`config.mk`:
```
export PLATFORM = asap7
export DESIGN_NAME = lru_tracker_flat
export DESIGN_NICKNAME = d
export VERILOG_FILES = /design/src/rtl/lru_tracker_pkg.sv /design/src/rtl/lru_tracker_if.sv /design/src/rtl/lru_tracker_press_detect.sv /design/src/rtl/lru_tracker.sv /design/src/flat_wrapper.sv
export SDC_FILE = /design/constraint.sdc
export NUM_CORES = 1
export LEC_CHECK = 0
export BUFFER_PORTS_ARGS = -buffer_cell BUFx2_ASAP7_75t_R
export CAP_MARGIN = 30
export CORE_MARGIN = 1
export CORE_UTILIZATION = 35
export CORNER = BC
export CTS_CLUSTER_DIAMETER = 15
export DETAILED_ROUTE_END_ITERATION = 8
export PLACE_DENSITY = 0.65
export SETUP_SLACK_MARGIN = 50.0
export SYNTH_ARGS = -nofsm -noshare
export SYNTH_HDL_FRONTEND = slang
export SYNTH_HIERARCHICAL = 1
export SYNTH_MINIMUM_KEEP_SIZE = 0
export SYNTH_SLANG_ARGS = --single-unit
```
`constraint.sdc`:
```
# times in ps, capacitances in fF
create_clock -name timedClk -period 210 [get_ports timedClk]
set_clock_uncertainty 10 [all_clocks]
set_input_delay 10.5 -clock timedClk [delete_from_list [all_inputs] [get_ports timedClk]]
set_output_delay 10.5 -clock timedClk [all_outputs]
set_load 3 [all_outputs]
```
`src/rtl/lru_tracker_pkg.sv`:
```
// Shared types and constants for the LRU button tracker.
package lru_tracker_pkg;

  typedef enum logic [0:0] {
    MODE_LRU  = 1'b0,
    MODE_FIFO = 1'b1
  } lru_mode_e;

  typedef enum logic [1:0] {
    S_INIT   = 2'd0,
    S_IDLE   = 2'd1,
    S_ACCESS = 2'd2
  } lru_state_e;

  localparam int unsigned EMPTY_ID = 0;

endpackage

```
`src/rtl/lru_tracker_if.sv`:
```
// Button/LED bus of the LRU tracker; the tracker is the slave side.
interface lru_tracker_if #(
  parameter int unsigned N_BTN = 4,
  parameter int unsigned DEPTH = 3,
  parameter int unsigned ID_W  = $clog2(N_BTN + 1),
  parameter int unsigned CNT_W = $clog2(DEPTH + 1)
);

  logic [N_BTN-1:0] btn;
  logic             clr;
  logic [N_BTN-1:0] led;
  logic [ID_W-1:0]  mru_id;
  logic             evict_valid;
  logic [ID_W-1:0]  evict_id;
  logic [CNT_W-1:0] count;
  logic             full;

  modport master (
    output btn, clr,
    input  led, mru_id, evict_valid, evict_id, count, full
  );

  modport slave (
    input  btn, clr,
    output led, mru_id, evict_valid, evict_id, count, full
  );

endinterface

```
`src/rtl/lru_tracker_press_detect.sv`:
```
// Rising-edge press detector with lowest-ID priority and a one-deep pending slot
// that holds a press arriving while the consumer is busy.
module lru_press_detect
  import lru_tracker_pkg::*;
#(
  parameter int unsigned N_BTN = 4,
  parameter int unsigned ID_W  = $clog2(N_BTN + 1)
) (
  input  logic             timedClk,
  input  logic             rst,
  input  logic [N_BTN-1:0] i_btn,
  input  logic             i_clr,
  input  logic             i_ready,
  output logic             o_press_valid_c,
  output logic [ID_W-1:0]  o_press_id_c
);

  logic [N_BTN-1:0] r_btn_q;
  logic             r_pend_valid;
  logic [ID_W-1:0]  r_pend_id;

  logic [N_BTN-1:0] w_rise;
  logic             w_new_valid;
  logic [ID_W-1:0]  w_new_id;
  logic             w_take;

  // Lowest rising bit wins; the other simultaneous risers are simply dropped.
  always_comb begin
    w_rise      = i_btn & ~r_btn_q;
    w_new_valid = |w_rise;
    w_new_id    = ID_W'(EMPTY_ID);
    for (int i = int'(N_BTN) - 1; i >= 0; i--) begin
      if (w_rise[i]) w_new_id = ID_W'(i + 1);
    end
  end

  // A pending press is older than a fresh one, so it is offered first.
  assign o_press_valid_c = r_pend_valid | w_new_valid;
  assign o_press_id_c    = r_pend_valid ? r_pend_id : w_new_id;
  assign w_take          = i_ready & o_press_valid_c;

  always_ff @(posedge timedClk) begin
    r_btn_q <= i_btn;
    if (rst || i_clr) begin
      r_pend_valid <= 1'b0;
      r_pend_id    <= ID_W'(EMPTY_ID);
    end else if (w_take) begin
      r_pend_valid <= r_pend_valid & w_new_valid;
      r_pend_id    <= (r_pend_valid & w_new_valid) ? w_new_id : ID_W'(EMPTY_ID);
    end else if (!r_pend_valid && w_new_valid) begin
      r_pend_valid <= 1'b1;
      r_pend_id    <= w_new_id;
    end
  end

endmodule

```
`src/rtl/lru_tracker.sv`:
```
// Recency queue of button IDs with move-to-front (LRU) or insertion-order (FIFO)
// policy, eviction reporting and LED presence decode.
module lru_tracker
  import lru_tracker_pkg::*;
#(
  parameter int unsigned N_BTN = 4,
  parameter int unsigned DEPTH = 3,
  parameter lru_mode_e   MODE  = MODE_LRU,
  parameter int unsigned ID_W  = $clog2(N_BTN + 1),
  parameter int unsigned CNT_W = $clog2(DEPTH + 1)
) (
  input  logic         timedClk,
  input  logic         rst,
  lru_tracker_if.slave bus
);

  lru_state_e       r_state;
  logic [ID_W-1:0]  r_slot [DEPTH];
  logic [ID_W-1:0]  r_acc_id;
  logic [CNT_W-1:0] r_count;
  logic [N_BTN-1:0] r_led;
  logic [ID_W-1:0]  r_mru;
  logic             r_full;
  logic             r_ev_valid;
  logic [ID_W-1:0]  r_ev_id;

  logic             w_ready;
  logic             w_press_valid;
  logic [ID_W-1:0]  w_press_id;
  logic             w_hit;
  logic [CNT_W-1:0] w_hit_pos;
  logic [ID_W-1:0]  w_slot_nxt [DEPTH];
  logic [CNT_W-1:0] w_cnt_nxt;
  logic             w_ev_valid;
  logic [ID_W-1:0]  w_ev_id;
  logic [N_BTN-1:0] w_led_nxt;
  logic             w_full_nxt;

  assign w_ready = (r_state == S_IDLE) && !bus.clr;

  lru_press_detect #(
    .N_BTN (N_BTN),
    .ID_W  (ID_W)
  ) u_press_detect (
    .timedClk        (timedClk),
    .rst             (rst),
    .i_btn           (bus.btn),
    .i_clr           (bus.clr),
    .i_ready         (w_ready),
    .o_press_valid_c (w_press_valid),
    .o_press_id_c    (w_press_id)
  );

  // Empty slots hold 0 and an access ID is never 0, so they never match.
  always_comb begin
    w_hit     = 1'b0;
    w_hit_pos = '0;
    for (int i = 0; i < int'(DEPTH); i++) begin
      if (r_slot[i] == r_acc_id && r_acc_id != ID_W'(EMPTY_ID)) begin
        w_hit     = 1'b1;
        w_hit_pos = CNT_W'(i);
      end
    end
  end

  // Queue update for the latched access, plus decode of the resulting queue.
  always_comb begin
    w_slot_nxt = r_slot;
    w_cnt_nxt  = r_count;
    w_ev_valid = 1'b0;
    w_ev_id    = ID_W'(EMPTY_ID);
    if (!w_hit) begin
      for (int i = int'(DEPTH) - 1; i >= 1; i--) begin
        w_slot_nxt[i] = r_slot[i-1];
      end
      w_slot_nxt[0] = r_acc_id;
      if (r_count == CNT_W'(DEPTH)) begin
        w_ev_valid = 1'b1;
        w_ev_id    = r_slot[DEPTH-1];
      end else begin
        w_cnt_nxt = r_count + CNT_W'(1);
      end
    end else if (MODE == MODE_LRU) begin
      for (int i = 1; i < int'(DEPTH); i++) begin
        if (i <= int'(w_hit_pos)) w_slot_nxt[i] = r_slot[i-1];
      end
      w_slot_nxt[0] = r_acc_id;
    end

    w_led_nxt = '0;
    for (int k = 1; k <= int'(N_BTN); k++) begin
      for (int i = 0; i < int'(DEPTH); i++) begin
        if (w_slot_nxt[i] == ID_W'(k)) w_led_nxt[k-1] = 1'b1;
      end
    end
    w_full_nxt = (w_cnt_nxt == CNT_W'(DEPTH));
  end

  // Control FSM; queue state and all outputs change only at the commit edge.
  always_ff @(posedge timedClk) begin
    if (rst) begin
      r_state    <= S_INIT;
      for (int i = 0; i < int'(DEPTH); i++) r_slot[i] <= ID_W'(EMPTY_ID);
      r_acc_id   <= ID_W'(EMPTY_ID);
      r_count    <= '0;
      r_led      <= '0;
      r_mru      <= ID_W'(EMPTY_ID);
      r_full     <= 1'b0;
      r_ev_valid <= 1'b0;
      r_ev_id    <= ID_W'(EMPTY_ID);
    end else begin
      r_ev_valid <= 1'b0;
      r_ev_id    <= ID_W'(EMPTY_ID);
      if (bus.clr) begin
        r_state <= S_IDLE;
        for (int i = 0; i < int'(DEPTH); i++) r_slot[i] <= ID_W'(EMPTY_ID);
        r_count <= '0;
        r_led   <= '0;
        r_mru   <= ID_W'(EMPTY_ID);
        r_full  <= 1'b0;
      end else begin
        case (r_state)
          S_INIT: r_state <= S_IDLE;
          S_IDLE: begin
            if (w_press_valid) begin
              r_acc_id <= w_press_id;
              r_state  <= S_ACCESS;
            end
          end
          S_ACCESS: begin
            r_slot     <= w_slot_nxt;
            r_count    <= w_cnt_nxt;
            r_led      <= w_led_nxt;
            r_mru      <= w_slot_nxt[0];
            r_full     <= w_full_nxt;
            r_ev_valid <= w_ev_valid;
            r_ev_id    <= w_ev_id;
            r_state    <= S_IDLE;
          end
          default: r_state <= S_INIT;
        endcase
      end
    end
  end

  assign bus.led         = r_led;
  assign bus.mru_id      = r_mru;
  assign bus.full        = r_full;
  assign bus.count       = r_count;
  assign bus.evict_valid = r_ev_valid;
  assign bus.evict_id    = r_ev_id;

endmodule

```
`src/flat_wrapper.sv`:
```
// flat-port wrapper written by rule: the top's interface ports become plain ports
module lru_tracker_flat import lru_tracker_pkg::*;
#(
  parameter int unsigned N_BTN = 4,
  parameter int unsigned DEPTH = 3,
  parameter lru_mode_e   MODE  = MODE_LRU,
  parameter int unsigned ID_W  = $clog2(N_BTN + 1),
  parameter int unsigned CNT_W = $clog2(DEPTH + 1)
)
  (timedClk, rst, bus_btn, bus_clr, bus_led, bus_mru_id, bus_evict_valid, bus_evict_id, bus_count, bus_full);
  lru_tracker_if #(.N_BTN(N_BTN), .DEPTH(DEPTH), .ID_W(ID_W), .CNT_W(CNT_W)) bus_i ();
  input  logic timedClk;
  input  logic rst;
  input wire logic [$bits(bus_i.btn)-1:0] bus_btn;
  input wire logic [$bits(bus_i.clr)-1:0] bus_clr;
  output wire logic [$bits(bus_i.led)-1:0] bus_led;
  output wire logic [$bits(bus_i.mru_id)-1:0] bus_mru_id;
  output wire logic [$bits(bus_i.evict_valid)-1:0] bus_evict_valid;
  output wire logic [$bits(bus_i.evict_id)-1:0] bus_evict_id;
  output wire logic [$bits(bus_i.count)-1:0] bus_count;
  output wire logic [$bits(bus_i.full)-1:0] bus_full;
  assign bus_i.btn = bus_btn;
  assign bus_i.clr = bus_clr;
  assign bus_led = bus_i.led;
  assign bus_mru_id = bus_i.mru_id;
  assign bus_evict_valid = bus_i.evict_valid;
  assign bus_evict_id = bus_i.evict_id;
  assign bus_count = bus_i.count;
  assign bus_full = bus_i.full;
  lru_tracker #(.N_BTN(N_BTN), .DEPTH(DEPTH), .MODE(MODE), .ID_W(ID_W), .CNT_W(CNT_W)) u_core (.timedClk(timedClk), .rst(rst), .bus(bus_i));
endmodule
```
==> impl_results.md, run 1 <==
- Synth top area share: 30.4%
- First-pass GRT wire length: 997 um
- Detailed Place HPWL: 433 um
- Slowest CP cell: DFFHQNx2
- Die Area: 132 um^2
- Leak: 0.0283 uW
- Drt pass-1 iters: 4
- Final Non-Filler Cells: 374
- Drt initial violations: 32
- Initial core utilization: 36.4%
- Ys flop type: DFFHQNx1
- CP max stage delay: 50 ps
- CORE AREA: 86.8 um^2
- Htree depth: 2
- Netlist Area Pre-Place: 31.6 um^2
- Slew HR: 82.6%
- Grt total ovfl: 0
- Pwr/cell area: 15,600 nW/um^2
- Synth async-reset ratio: 0%
- Post-Syn Nets: 246
- Min Clock Period, post-route: 217 ps
- Seq/Total Area, Yosys: 30.4%
- Num ports: 21
- CTS tree: built
- Number of synthesized register bits: 33
- Worst skew pair latency: 40 ps
- Worst Setup End Kind: flip-flop
- CP startpoint: u_core/r_acc_id[1]
- Layout cell share with drive strength beyond 1: 51.6%
- Max Transition Viols Final: 0
- CP Class: reg2reg
- Final Cycle Share: 103%
- Die width: 11.5 um
- Max_cap viols: 0
- Violated checks: negative setup slack
- CP startpoint kind: flip-flop
- VDD IR max: 0.00411 V
- Final Worst Setup Slack: -7.17 ps
- Synth area leader: DFFHQNx1
- Cells after DPL: 331
- WP buf/inv: 2
- DRT M2 WL: 236 um
- Port bufs: 20
- Hold Crit Start: bus_btn[3]
- Hold Crit Class: in2reg
- WP data arrival: 235 ps
- Final wirelength: 590 um
- Cell count after synthesis: 239
- Critical R2R Launch: u_core/r_acc_id[1]
- Crit path required time: 228 ps
- Vias per cell: 6.02
- Hold Slack: 8.81 ps
- Area growth from synthesis to layout: 25.0%
- N_diodes: 0
- Yosys cell types: 45
- Clock-pin slew on the worst setup and hold paths: 28 ps
- Vias: 2,251
- Critical path peak fanout: 8
- Max Clock Freq: 4600 MHz
- Nets@finish: 312
- Routed M3 length: 305 um
- Mean Syn Cell Area: 0.132 um^2
- Synth area leaders: DFFHQNx1, OA211x2, AND3x1
- GP Congestion: 0.546
- Pin count of the biggest net entering global routing: 16
- Chip height: 11.5 um
- Core Rows: 34
- Ys Warns: 34
- Crit-path leading delay family: flip-flops
- CTS root buf: BUFx2
- Final Hold Fails: 0
- DR WL/cell: 1.58 um
- # DRC: 0
- Number of global-route vias before repair: 2,206
- Slew at the pin closest to its max-slew limit: 55.7 ps
- Setup TNS: -50.3 ps
- M4 WL post-DR: 38 um
- Clock Sinks: 33
- CTS Buf Count: 5
- Status: finished, violations left
- CP Cell Sequence: BUFx6f > XOR2x2 > OR4x2 > BUFx3 > AO31x2 > AO221x1 > AOI221x1
- # setup viols final: 15
- GRT Total Usage: 5.64%
- Post-route ant nets: 0
- Setup repair after global routing missed its margin: true
- Clk buf depth: 2
==> cell usage in the layout (no fill, tap or decap), drive strengths merged <==
cell	count
OR3	7
AND3	19
AND2	4
DFFHQN	33
OA211	15
AO22	2
MAJ	1
NOR3	1
OA21	6
OAI21	1
NAND2	14
BUF	86
XOR2	10
OR5	3
NOR2	9
AO32	3
AO221	2
AOI211	3
AO21	17
AOI22	1
AOI21	5
OR4	5
INV	33
AND5	1
AO31	3
AOI221	3
OR2	1
AND4	5
NAND3	2
OA31	2
XNOR2	9
==> through the flow <==
stage	setup slack, ps	area, um^2	total power [uW]	utilization [%]
floorplan	-10.2	31.8	395	-
global placement	-9.33	35.2	418	40.6
detailed placement	-12.1	35.2	418	40.6
CTS	-5.82	39.2	612	45.1
global route	-13.4	39.5	633	45.6
finish	-7.17	39.5	617	45.6
==> final timing paths <==
check                                endpoint  slack [ps]  cells after the start
max                         u_core/bus.led[2]          -7                      7
min          u_core/u_press_detect/r_btn_q[3]           9                      5
max reg2reg                 u_core/bus.led[2]          -7                      7
min reg2reg               u_core/bus.count[1]          33                      1
==> sequential cells by signal, summed over array words and instances (netlist names), 2 cells and up <==
| name | count |
|---|---|
| u_core/r_slot | 6 |
| u_core/bus.mru_id | 3 |
| u_core/u_press_detect/r_btn_q | 4 |
| u_core/bus.evict_id | 3 |
| u_core/u_press_detect/r_pend_id | 3 |
| u_core/r_acc_id | 3 |
| u_core/r_state | 2 |
| u_core/bus.led | 4 |
| u_core/bus.count | 2 |
==> tightest hold or removal path: stages <==
cell,delay [ps]
BUFx2,10
BUFx2,12
BUFx2,12
BUFx2,13
BUFx2,14
==> area by class of cell <==
cell class,instances,area (um^2)
Clock inverter,1,0.102
Inverter,32,1.50
Sequential cell,33,9.71
Multi-Input combinational cell,154,18.4
Fill cell,409,47.2
Tap cell,68,1.98
Timing Repair Buffer,79,7.09
Clock buffer,7,0.714
==> routing by layer <==
| metal | track usage, % | vias to the layer above | share of wire (%) |
|---|---|---|---|
| M3 | 11.9 | 76 | 52 |
| M1 | - | 949 | - |
| M7 | 0 | - | 0 |
| M5 | 1.42 | 0 | 1.7 |
| M6 | 0 | 0 | 0 |
| M2 | 12.0 | 1214 | 40 |
| M4 | 1.94 | 12 | 6.4 |
==> power breakdown <==
part / total (uW) / switching, uW / internal [uW] / leakage, uW
clock: 172 / 92.1 / 79.7 / 0.000614
sequential: 250 / 7.36 / 243 / 0.00562
combinational: 195 / 88.1 / 107 / 0.0221
==> kinds of logic after synthesis <==
family | share of synthesized area [%]
and+or+nand+nor | 22.1
AOI/OAI and AO/OA | 24.9
buffers and inverters | 12.1
DFF | 30.4
xor gates and xnor gates | 10.0
adders and majority gates | 0.415
==> Yosys cell counts, drive strengths merged (4+ instances only) <==
master,number
NAND2,14
OR4,5
XNOR2,9
OA211,15
DFFHQN,33
AND4,5
AND2,4
BUF,20
OR3,7
AOI21,5
OA21,6
NOR2,9
AND3,19
AO21,17
XOR2,10
INV,32
==> what timing repair did <==
action,CTS,global route
cloned,1,0
setup buffers,9,3
endpoints found under the hold margin,14,0
pin swaps,18,6
gates resized for setup,22,4
hold buffers,22,0
setup endpoints to repair,25,22
Power figures use the tool's default switching activity.
==> run 2: changes to the inputs <==
==> constraint.sdc (replaced) <==
# times in ps, capacitances in fF
create_clock -name timedClk -period 210 [get_ports timedClk]
set_clock_uncertainty 10 [all_clocks]
set_input_delay 0 -clock timedClk [delete_from_list [all_inputs] [get_ports timedClk]]
set_output_delay 0 -clock timedClk [all_outputs]
set_load 3 [all_outputs]
==> run 2 against run 1 <==
  * The flow still finishes with violations (negative setup slack)
  * Highest routed layer unchanged
  * Non-clock buffer count up 4
  * Critical endpoint unchanged
  * Critical path depth unchanged
  * Maximum frequency down 0.36%
  * Power up 0.18%
  * Via count up 1.3%
==> impl_results.md, run 2 (synthesis gave the netlist of run 1 again) <==
- Hold Crit Class: in2reg
- # fillers: 396 (-3.2%)
- CORE AREA: 86.8 um^2 (unchanged)
- CP Class: reg2reg
- Vias per cell: 6.03 (+0.22%)
- Core Rows: 34 (unchanged)
- Number of global-route vias before repair: 2,247 (+1.9%)
- First-pass GRT wire length: 1.01 mm (+1.4%)
- Cell area after layout: 39.6 um^2 (+0.11%)
- Num ports: 21 (unchanged)
- Clock power frac: 27.8% (about the same)
- Most frequent cells in the layout: BUFx2, INVx1, DFFHQNx1
- Critical path peak fanout: 8 (unchanged)
- Routed M3 length: 310 um (+1.6%)
- Worst skew pair latency: 40 ps (about the same)
- CTS root buf: BUFx2
- Area growth from synthesis to layout: 25.2%
- N_diodes: 0 (unchanged)
- Final Hold Fails: 0 (unchanged)
- Top layer in use: M5
- Setup TNS: -54.7 ps (-4.35 ps)
- CP startpoint kind: flip-flop
- Nets@finish: 316 (+1.3%)
- Initial core utilization: 36.4% (unchanged)
- CTS tree: built
- Detailed Place HPWL: 433 um (unchanged)
- Slew at the pin closest to its max-slew limit: 55.5 ps (-0.220 ps)
- Finished Core Util: 45.6% (+0.050 points)
- Clock Sinks: 33 (unchanged)
- Slew HR: 82.7% (about the same)
- Max Transition Viols Final: 0 (unchanged)
- Switching power total: 188 uW (+0.24%)
- Die Area: 132 um^2 (unchanged)
- Area after DPL: 35.2 um^2 (unchanged)
- Htree depth: 2 (unchanged)
- Post-route ant nets: 0 (unchanged)
- # setup viols final: 15 (unchanged)
- Internal: 430 uW (+0.16%)
- VDD IR max: 0.00418 V (+1.7%)
- Chip height: 11.5 um (unchanged)
- Setup repair after global routing missed its margin: true
- DRT M2 WL: 241 um (+2.1%)
- Die width: 11.5 um (unchanged)
- CP Cell Sequence: BUFx6f > XOR2x2 > OR4x2 > BUFx3 > AO31x2 > AO221x1 > AOI221x1
- Grt total ovfl: 0 (unchanged)
- Max_cap viols: 0 (unchanged)
- Final wirelength: 602 um (+2.0%)
- Port bufs: 20 (unchanged)
- Slowest CP cell: DFFHQNx2
- Register share of total power: 40.5% (about the same)
- M4 WL post-DR: 37 um (-2.6%)
- Violated checks: negative setup slack
- Crit-path leading delay family: flip-flops
- Max Clock Freq: 4590 MHz (-0.36%)
- Combinational fraction of design power: 31.7% (about the same)
- GRT Total Usage: 5.75% (+0.12 points)
- Worst Setup End Kind: flip-flop
- Clk buf depth: 2 (unchanged)
- Crit path required time: 227 ps (about the same)
- Drt initial violations: 41 (+28%)
- Status: finished, violations left
- CTS Buf Count: 5 (unchanged)
- CP startpoint: u_core/r_acc_id[1]
- WP data arrival: 235 ps (about the same)
- Min Clock Period, post-route: 218 ps (+0.795 ps)
- Vias: 2,280 (+1.3%)
- Hold Slack: 9.98 ps (+1.16 ps)
- WP buf/inv: 2 (unchanged)
- Final Worst Setup Slack: -7.96 ps (-0.795 ps)
- DR WL/cell: 1.59 um (+0.95%)
- Pin count of the biggest net entering global routing: 16 (unchanged)
- Clock-pin slew on the worst setup and hold paths: 28 ps (about the same)
- Final Cycle Share: 104% (+0.38 points)
- # DRC: 0 (unchanged)
- GP Congestion: 0.546 (unchanged)
- Pwr/cell area: 15,600 nW/um^2 (about the same)
- Hold Crit Start: bus_btn[3]
- CP max stage delay: 50 ps (about the same)
- Layout cell share with drive strength beyond 1: 51.6% (about the same)
- Sw frac: 30.4% (about the same)
- Drt pass-1 iters: 3 (-1)
- Critical R2R Launch: u_core/r_acc_id[1]
- Most common cell after layout, fill and taps aside: BUFx2
- Most flops, register: u_core/r_slot
- Leak: 0.0279 uW (-1.3%)
- Number of flip-flops under the largest register name: 6 (unchanged)
==> run 2: changes by cell type in the layout (fill, tap and decap cells not counted), sizes merged <==
cell / before / now
BUF: 86 / 90
==> run 2: per-layer routing <==
metal,track usage [%],vias up
M1,-,956
M2,12.3,1242
M3,12.1,68
M4,1.88,14
M5,1.61,0
M6,0,0
M7,0,-
==> run 2: timing repair <==
| item | 4_1_cts | 5_1_grt |
|---|---|---|
| setup buffers | 9 | 1 |
| hold buffers | 28 | 0 |
| gates cloned | 1 | 0 |
| endpoints found under the setup margin | 23 | 20 |
| pin swaps | 18 | 5 |
| endpoints found under the hold margin | 21 | 0 |
| gates resized for setup | 15 | 2 |
==> run 2: stage by stage <==
step	total power, uW	cells	setup WS [ps]
after floorplan	395	239	-10.2
after detailed placement	418	331	-12.1
after global placement	418	331	-9.33
after global routing	634	378	-13.2
final	618	378	-7.96
after CTS	614	377	-5.82
==> run 2: area by class of cell <==
| type | instances | area, um^2 | share of cell area [%] |
|---|---|---|---|
| timing repair buffer | 83 | 7.20 | 18.2 |
| inverter | 32 | 1.43 | 3.61 |
| multi-input combinational | 154 | 18.4 | 46.6 |
| tap | 68 | 1.98 | 5.01 |
| sequential | 33 | 9.71 | 24.5 |
| clock inverter | 1 | 0.102 | 0.258 |
| clock buffer | 7 | 0.714 | 1.81 |
==> run 2: worst min-delay path: cells and delay by family <==
kind	cells	cell delay (ps)
buf+inv	6	73
==> run 2: power groups by stage <==
stage	Sequential, uW	Clock, uW	Combinational (uW)
floorplan	258	0	138
global placement	259	0	158
detailed placement	260	0	159
CTS	250	173	191
global route	251	180	203
finish	250	172	196
==> run 2: final timing paths <==
path,endpoint,slack (ps),cells after the start
max,u_core/bus.led[2],-8,7
min,u_core/u_press_detect/r_btn_q[3],10,6
min reg2reg,u_core/bus.count[1],34,1
max reg2reg,u_core/bus.led[2],-8,7
==> run 3: changes to the inputs <==
--- a/config.mk
+++ b/config.mk
@@ -12,7 +12,7 @@
 export CORNER = BC
 export CTS_CLUSTER_DIAMETER = 15
 export DETAILED_ROUTE_END_ITERATION = 8
-export PLACE_DENSITY = 0.65
+export PLACE_DENSITY = 0.64
 export SETUP_SLACK_MARGIN = 50.0
 export SYNTH_ARGS = -nofsm -noshare
 export SYNTH_HDL_FRONTEND = slang
==> run 3 against run 2 <==
  * The flow still finishes with violations (negative setup slack)
  * Register-to-register slack improved by 4 ps
  * Non-clock buffer count increased by 2
  * Core utilization increased by 0.12 points
  * First-iteration DRC count increased by 4.9%
  * Sequential share of layout area decreased by 0.063 points
  * Critical path depth decreased by 1
  * Sequential power about the same
  * Worst setup slack improved by 3.5 ps
  * Worst hold slack got worse by 0.16 ps
  * Cell count increased by 0.53%
  * Power increased by 4.5%
  * Flip-flop and latch count unchanged
  * Critical path type unchanged
  * Critical endpoint is now u_core/bus.evict_id[1]
  * Highest routed layer unchanged
==> impl_results.md, run 3 (synthesis gave the netlist of run 1 again) <==
- N_diodes: 0 (unchanged)
- Worst skew pair latency: 39 ps (about the same)
- GRT Total Usage: 5.64% (-0.12 points)
- Status: finished, violations left
- Num ports: 21 (unchanged)
- Final wirelength: 614 um (+2.0%)
- Port bufs: 20 (unchanged)
- Grt total ovfl: 0 (unchanged)
- Leak: 0.0279 uW (-0.22%)
- Pwr/cell area: 16,300 nW/um^2 (+4.2%)
- # fillers: 411 (+3.8%)
- Worst Setup End Kind: flip-flop
- WP buf/inv: 1 (-1)
- Most flops, register: u_core/r_slot
- WP data arrival: 235 ps (about the same)
- Slew at the pin closest to its max-slew limit: 60.5 ps (+5.00 ps)
- Slew HR: 81.1% (-1.6 points)
- Internal: 458 uW (+6.5%)
- Drt initial violations: 43 (+4.9%)
- Register share of total power: 38.6% (-1.9 points)
- # DRC: 0 (unchanged)
- Sw frac: 29.1% (-1.3 points)
- Max Transition Viols Final: 0 (unchanged)
- Clock Sinks: 33 (unchanged)
- Clk buf depth: 2 (unchanged)
- Clock power frac: 31.2% (+3.4 points)
- # setup viols final: 11 (-4)
- Post-route ant nets: 0 (unchanged)
- Drt pass-1 iters: 2 (-1)
- Min Clock Period, post-route: 214 ps (-3.52 ps)
- Chip height: 11.5 um (unchanged)
- Setup repair after global routing missed its margin: true
- Max_cap viols: 0 (unchanged)
- Core Rows: 34 (unchanged)
- Clock-pin slew on the worst setup and hold paths: 27 ps (about the same)
- Cell area after layout: 39.7 um^2 (+0.26%)
- Max Clock Freq: 4660 MHz (+1.6%)
- Detailed Place HPWL: 439 um (+1.4%)
- Vias per cell: 6.16 (+2.0%)
- Most common cell after layout, fill and taps aside: BUFx2
- CTS root buf: BUFx2
- DR WL/cell: 1.62 um (+1.5%)
- Crit-path leading delay family: simple AND/OR/NAND/NOR gates
- Crit path required time: 231 ps (+3 ps)
- Area after DPL: 35.1 um^2 (-0.41%)
- Critical path peak fanout: 6 (-2)
- Nets@finish: 318 (+0.63%)
- Setup TNS: -30.8 ps (+23.8 ps)
- Number of flip-flops under the largest register name: 6 (unchanged)
- Combinational fraction of design power: 30.1% (-1.6 points)
- CTS Buf Count: 5 (unchanged)
- Vias: 2,339 (+2.6%)
- Routed M3 length: 325 um (+4.8%)
- Final Cycle Share: 102% (-1.7 points)
- CP max stage delay: 47 ps (-2 ps)
- Area growth from synthesis to layout: 25.5%
- CTS tree: built
- Finished Core Util: 45.7% (+0.12 points)
- Switching power total: 188 uW (-0.11%)
- Violated checks: negative setup slack
- Final Hold Fails: 0 (unchanged)
- Die width: 11.5 um (unchanged)
- GP Congestion: 0.539 (-1.3%)
- Htree depth: 2 (unchanged)
- Hold Crit Class: in2reg
- DRT M2 WL: 235 um (-2.5%)
- Layout cell share with drive strength beyond 1: 51.6% (about the same)
- CP Class: reg2reg
- Die Area: 132 um^2 (unchanged)
- Most frequent cells in the layout: BUFx2, BUFx3, INVx1
- Final Worst Setup Slack: -4.44 ps (+3.52 ps)
- Pin count of the biggest net entering global routing: 16 (unchanged)
- M4 WL post-DR: 40 um (+8.1%)
- Number of global-route vias before repair: 2,183 (-2.8%)
- Initial core utilization: 36.4% (unchanged)
- Slowest CP cell: OR5x2
- CP Cell Sequence: BUFx6f > XNOR2x2 > AND4x2 > OR3x2 > OR5x2 > NOR2x1
- First-pass GRT wire length: 969 um (-4.2%)
- CORE AREA: 86.8 um^2 (unchanged)
- CP startpoint kind: flip-flop
- VDD IR max: 0.00550 V (+32%)
-- run 3: per-layer routing --
metal  share of wire, %  GRT usage (%)  vias up
M1                    -              -      961
M2                   38           11.5     1273
M3                   53           12.4       86
M4                  6.5           1.85       19
M5                  2.0           1.45        0
M6                    0              0        0
M7                    0              0        -
-- run 3: layout make-up --
| class | count | area [um^2] | share of cell area [%] |
|---|---|---|---|
| Multi-Input combinational cell | 154 | 18.4 | 46.4 |
| Sequential cell | 33 | 9.71 | 24.5 |
| Timing Repair Buffer | 85 | 7.14 | 18.0 |
| Tap cell | 68 | 1.98 | 5.00 |
| Inverter | 32 | 1.43 | 3.60 |
| Clock buffer | 7 | 0.919 | 2.32 |
| Clock inverter | 1 | 0.0729 | 0.184 |
-- run 3: worst min-delay path: stages --
cell    delay (ps)
BUFx2           10
BUFx2           11
BUFx2           11
BUFx2           13
BUFx2           17
NOR3x1           9
-- run 3: power groups by stage --
stage	sequential, uW	clock, uW	combinational, uW
floorplan	258	0	138
global placement	259	0	155
detailed placement	259	0	156
CTS	249	202	186
global route	250	211	201
finish	250	202	195
-- run 3: what timing repair did --
item                                    4_1_cts  5_1_grt
endpoints found under the setup margin       23       21
gates cloned                                  2        0
setup buffers                                 7        5
endpoints found under the hold margin        20        0
hold buffers                                 28        0
pin swaps                                    14        4
gates resized for setup                      11        3
-- run 3: worst paths after layout --
kind | endpoint | slack [ps] | start | cells after the start
worst max-delay path | u_core/bus.evict_id[1] | -4 | u_core/r_acc_id[0] | 6
worst min-delay path | u_core/u_press_detect/r_pend_valid | 10 | rst | 6
worst max register to register | u_core/bus.evict_id[1] | -4 | u_core/r_acc_id[0] | 6
worst min register to register | u_core/bus.count[1] | 33 | u_core/bus.count[1] | 1
-- run 3: stage by stage --
stage | instances | worst slack (ps) | hold slack (ps) | total power (uW)
floorplan | 239 | -10.2 | -19.2 | 395
global placement | 330 | -10.2 | -6.05 | 415
detailed placement | 330 | -10.4 | -5.96 | 415
CTS | 375 | -4.35 | 7.71 | 637
global route | 380 | -10.6 | 7.03 | 662
finish | 380 | -4.44 | 9.82 | 646
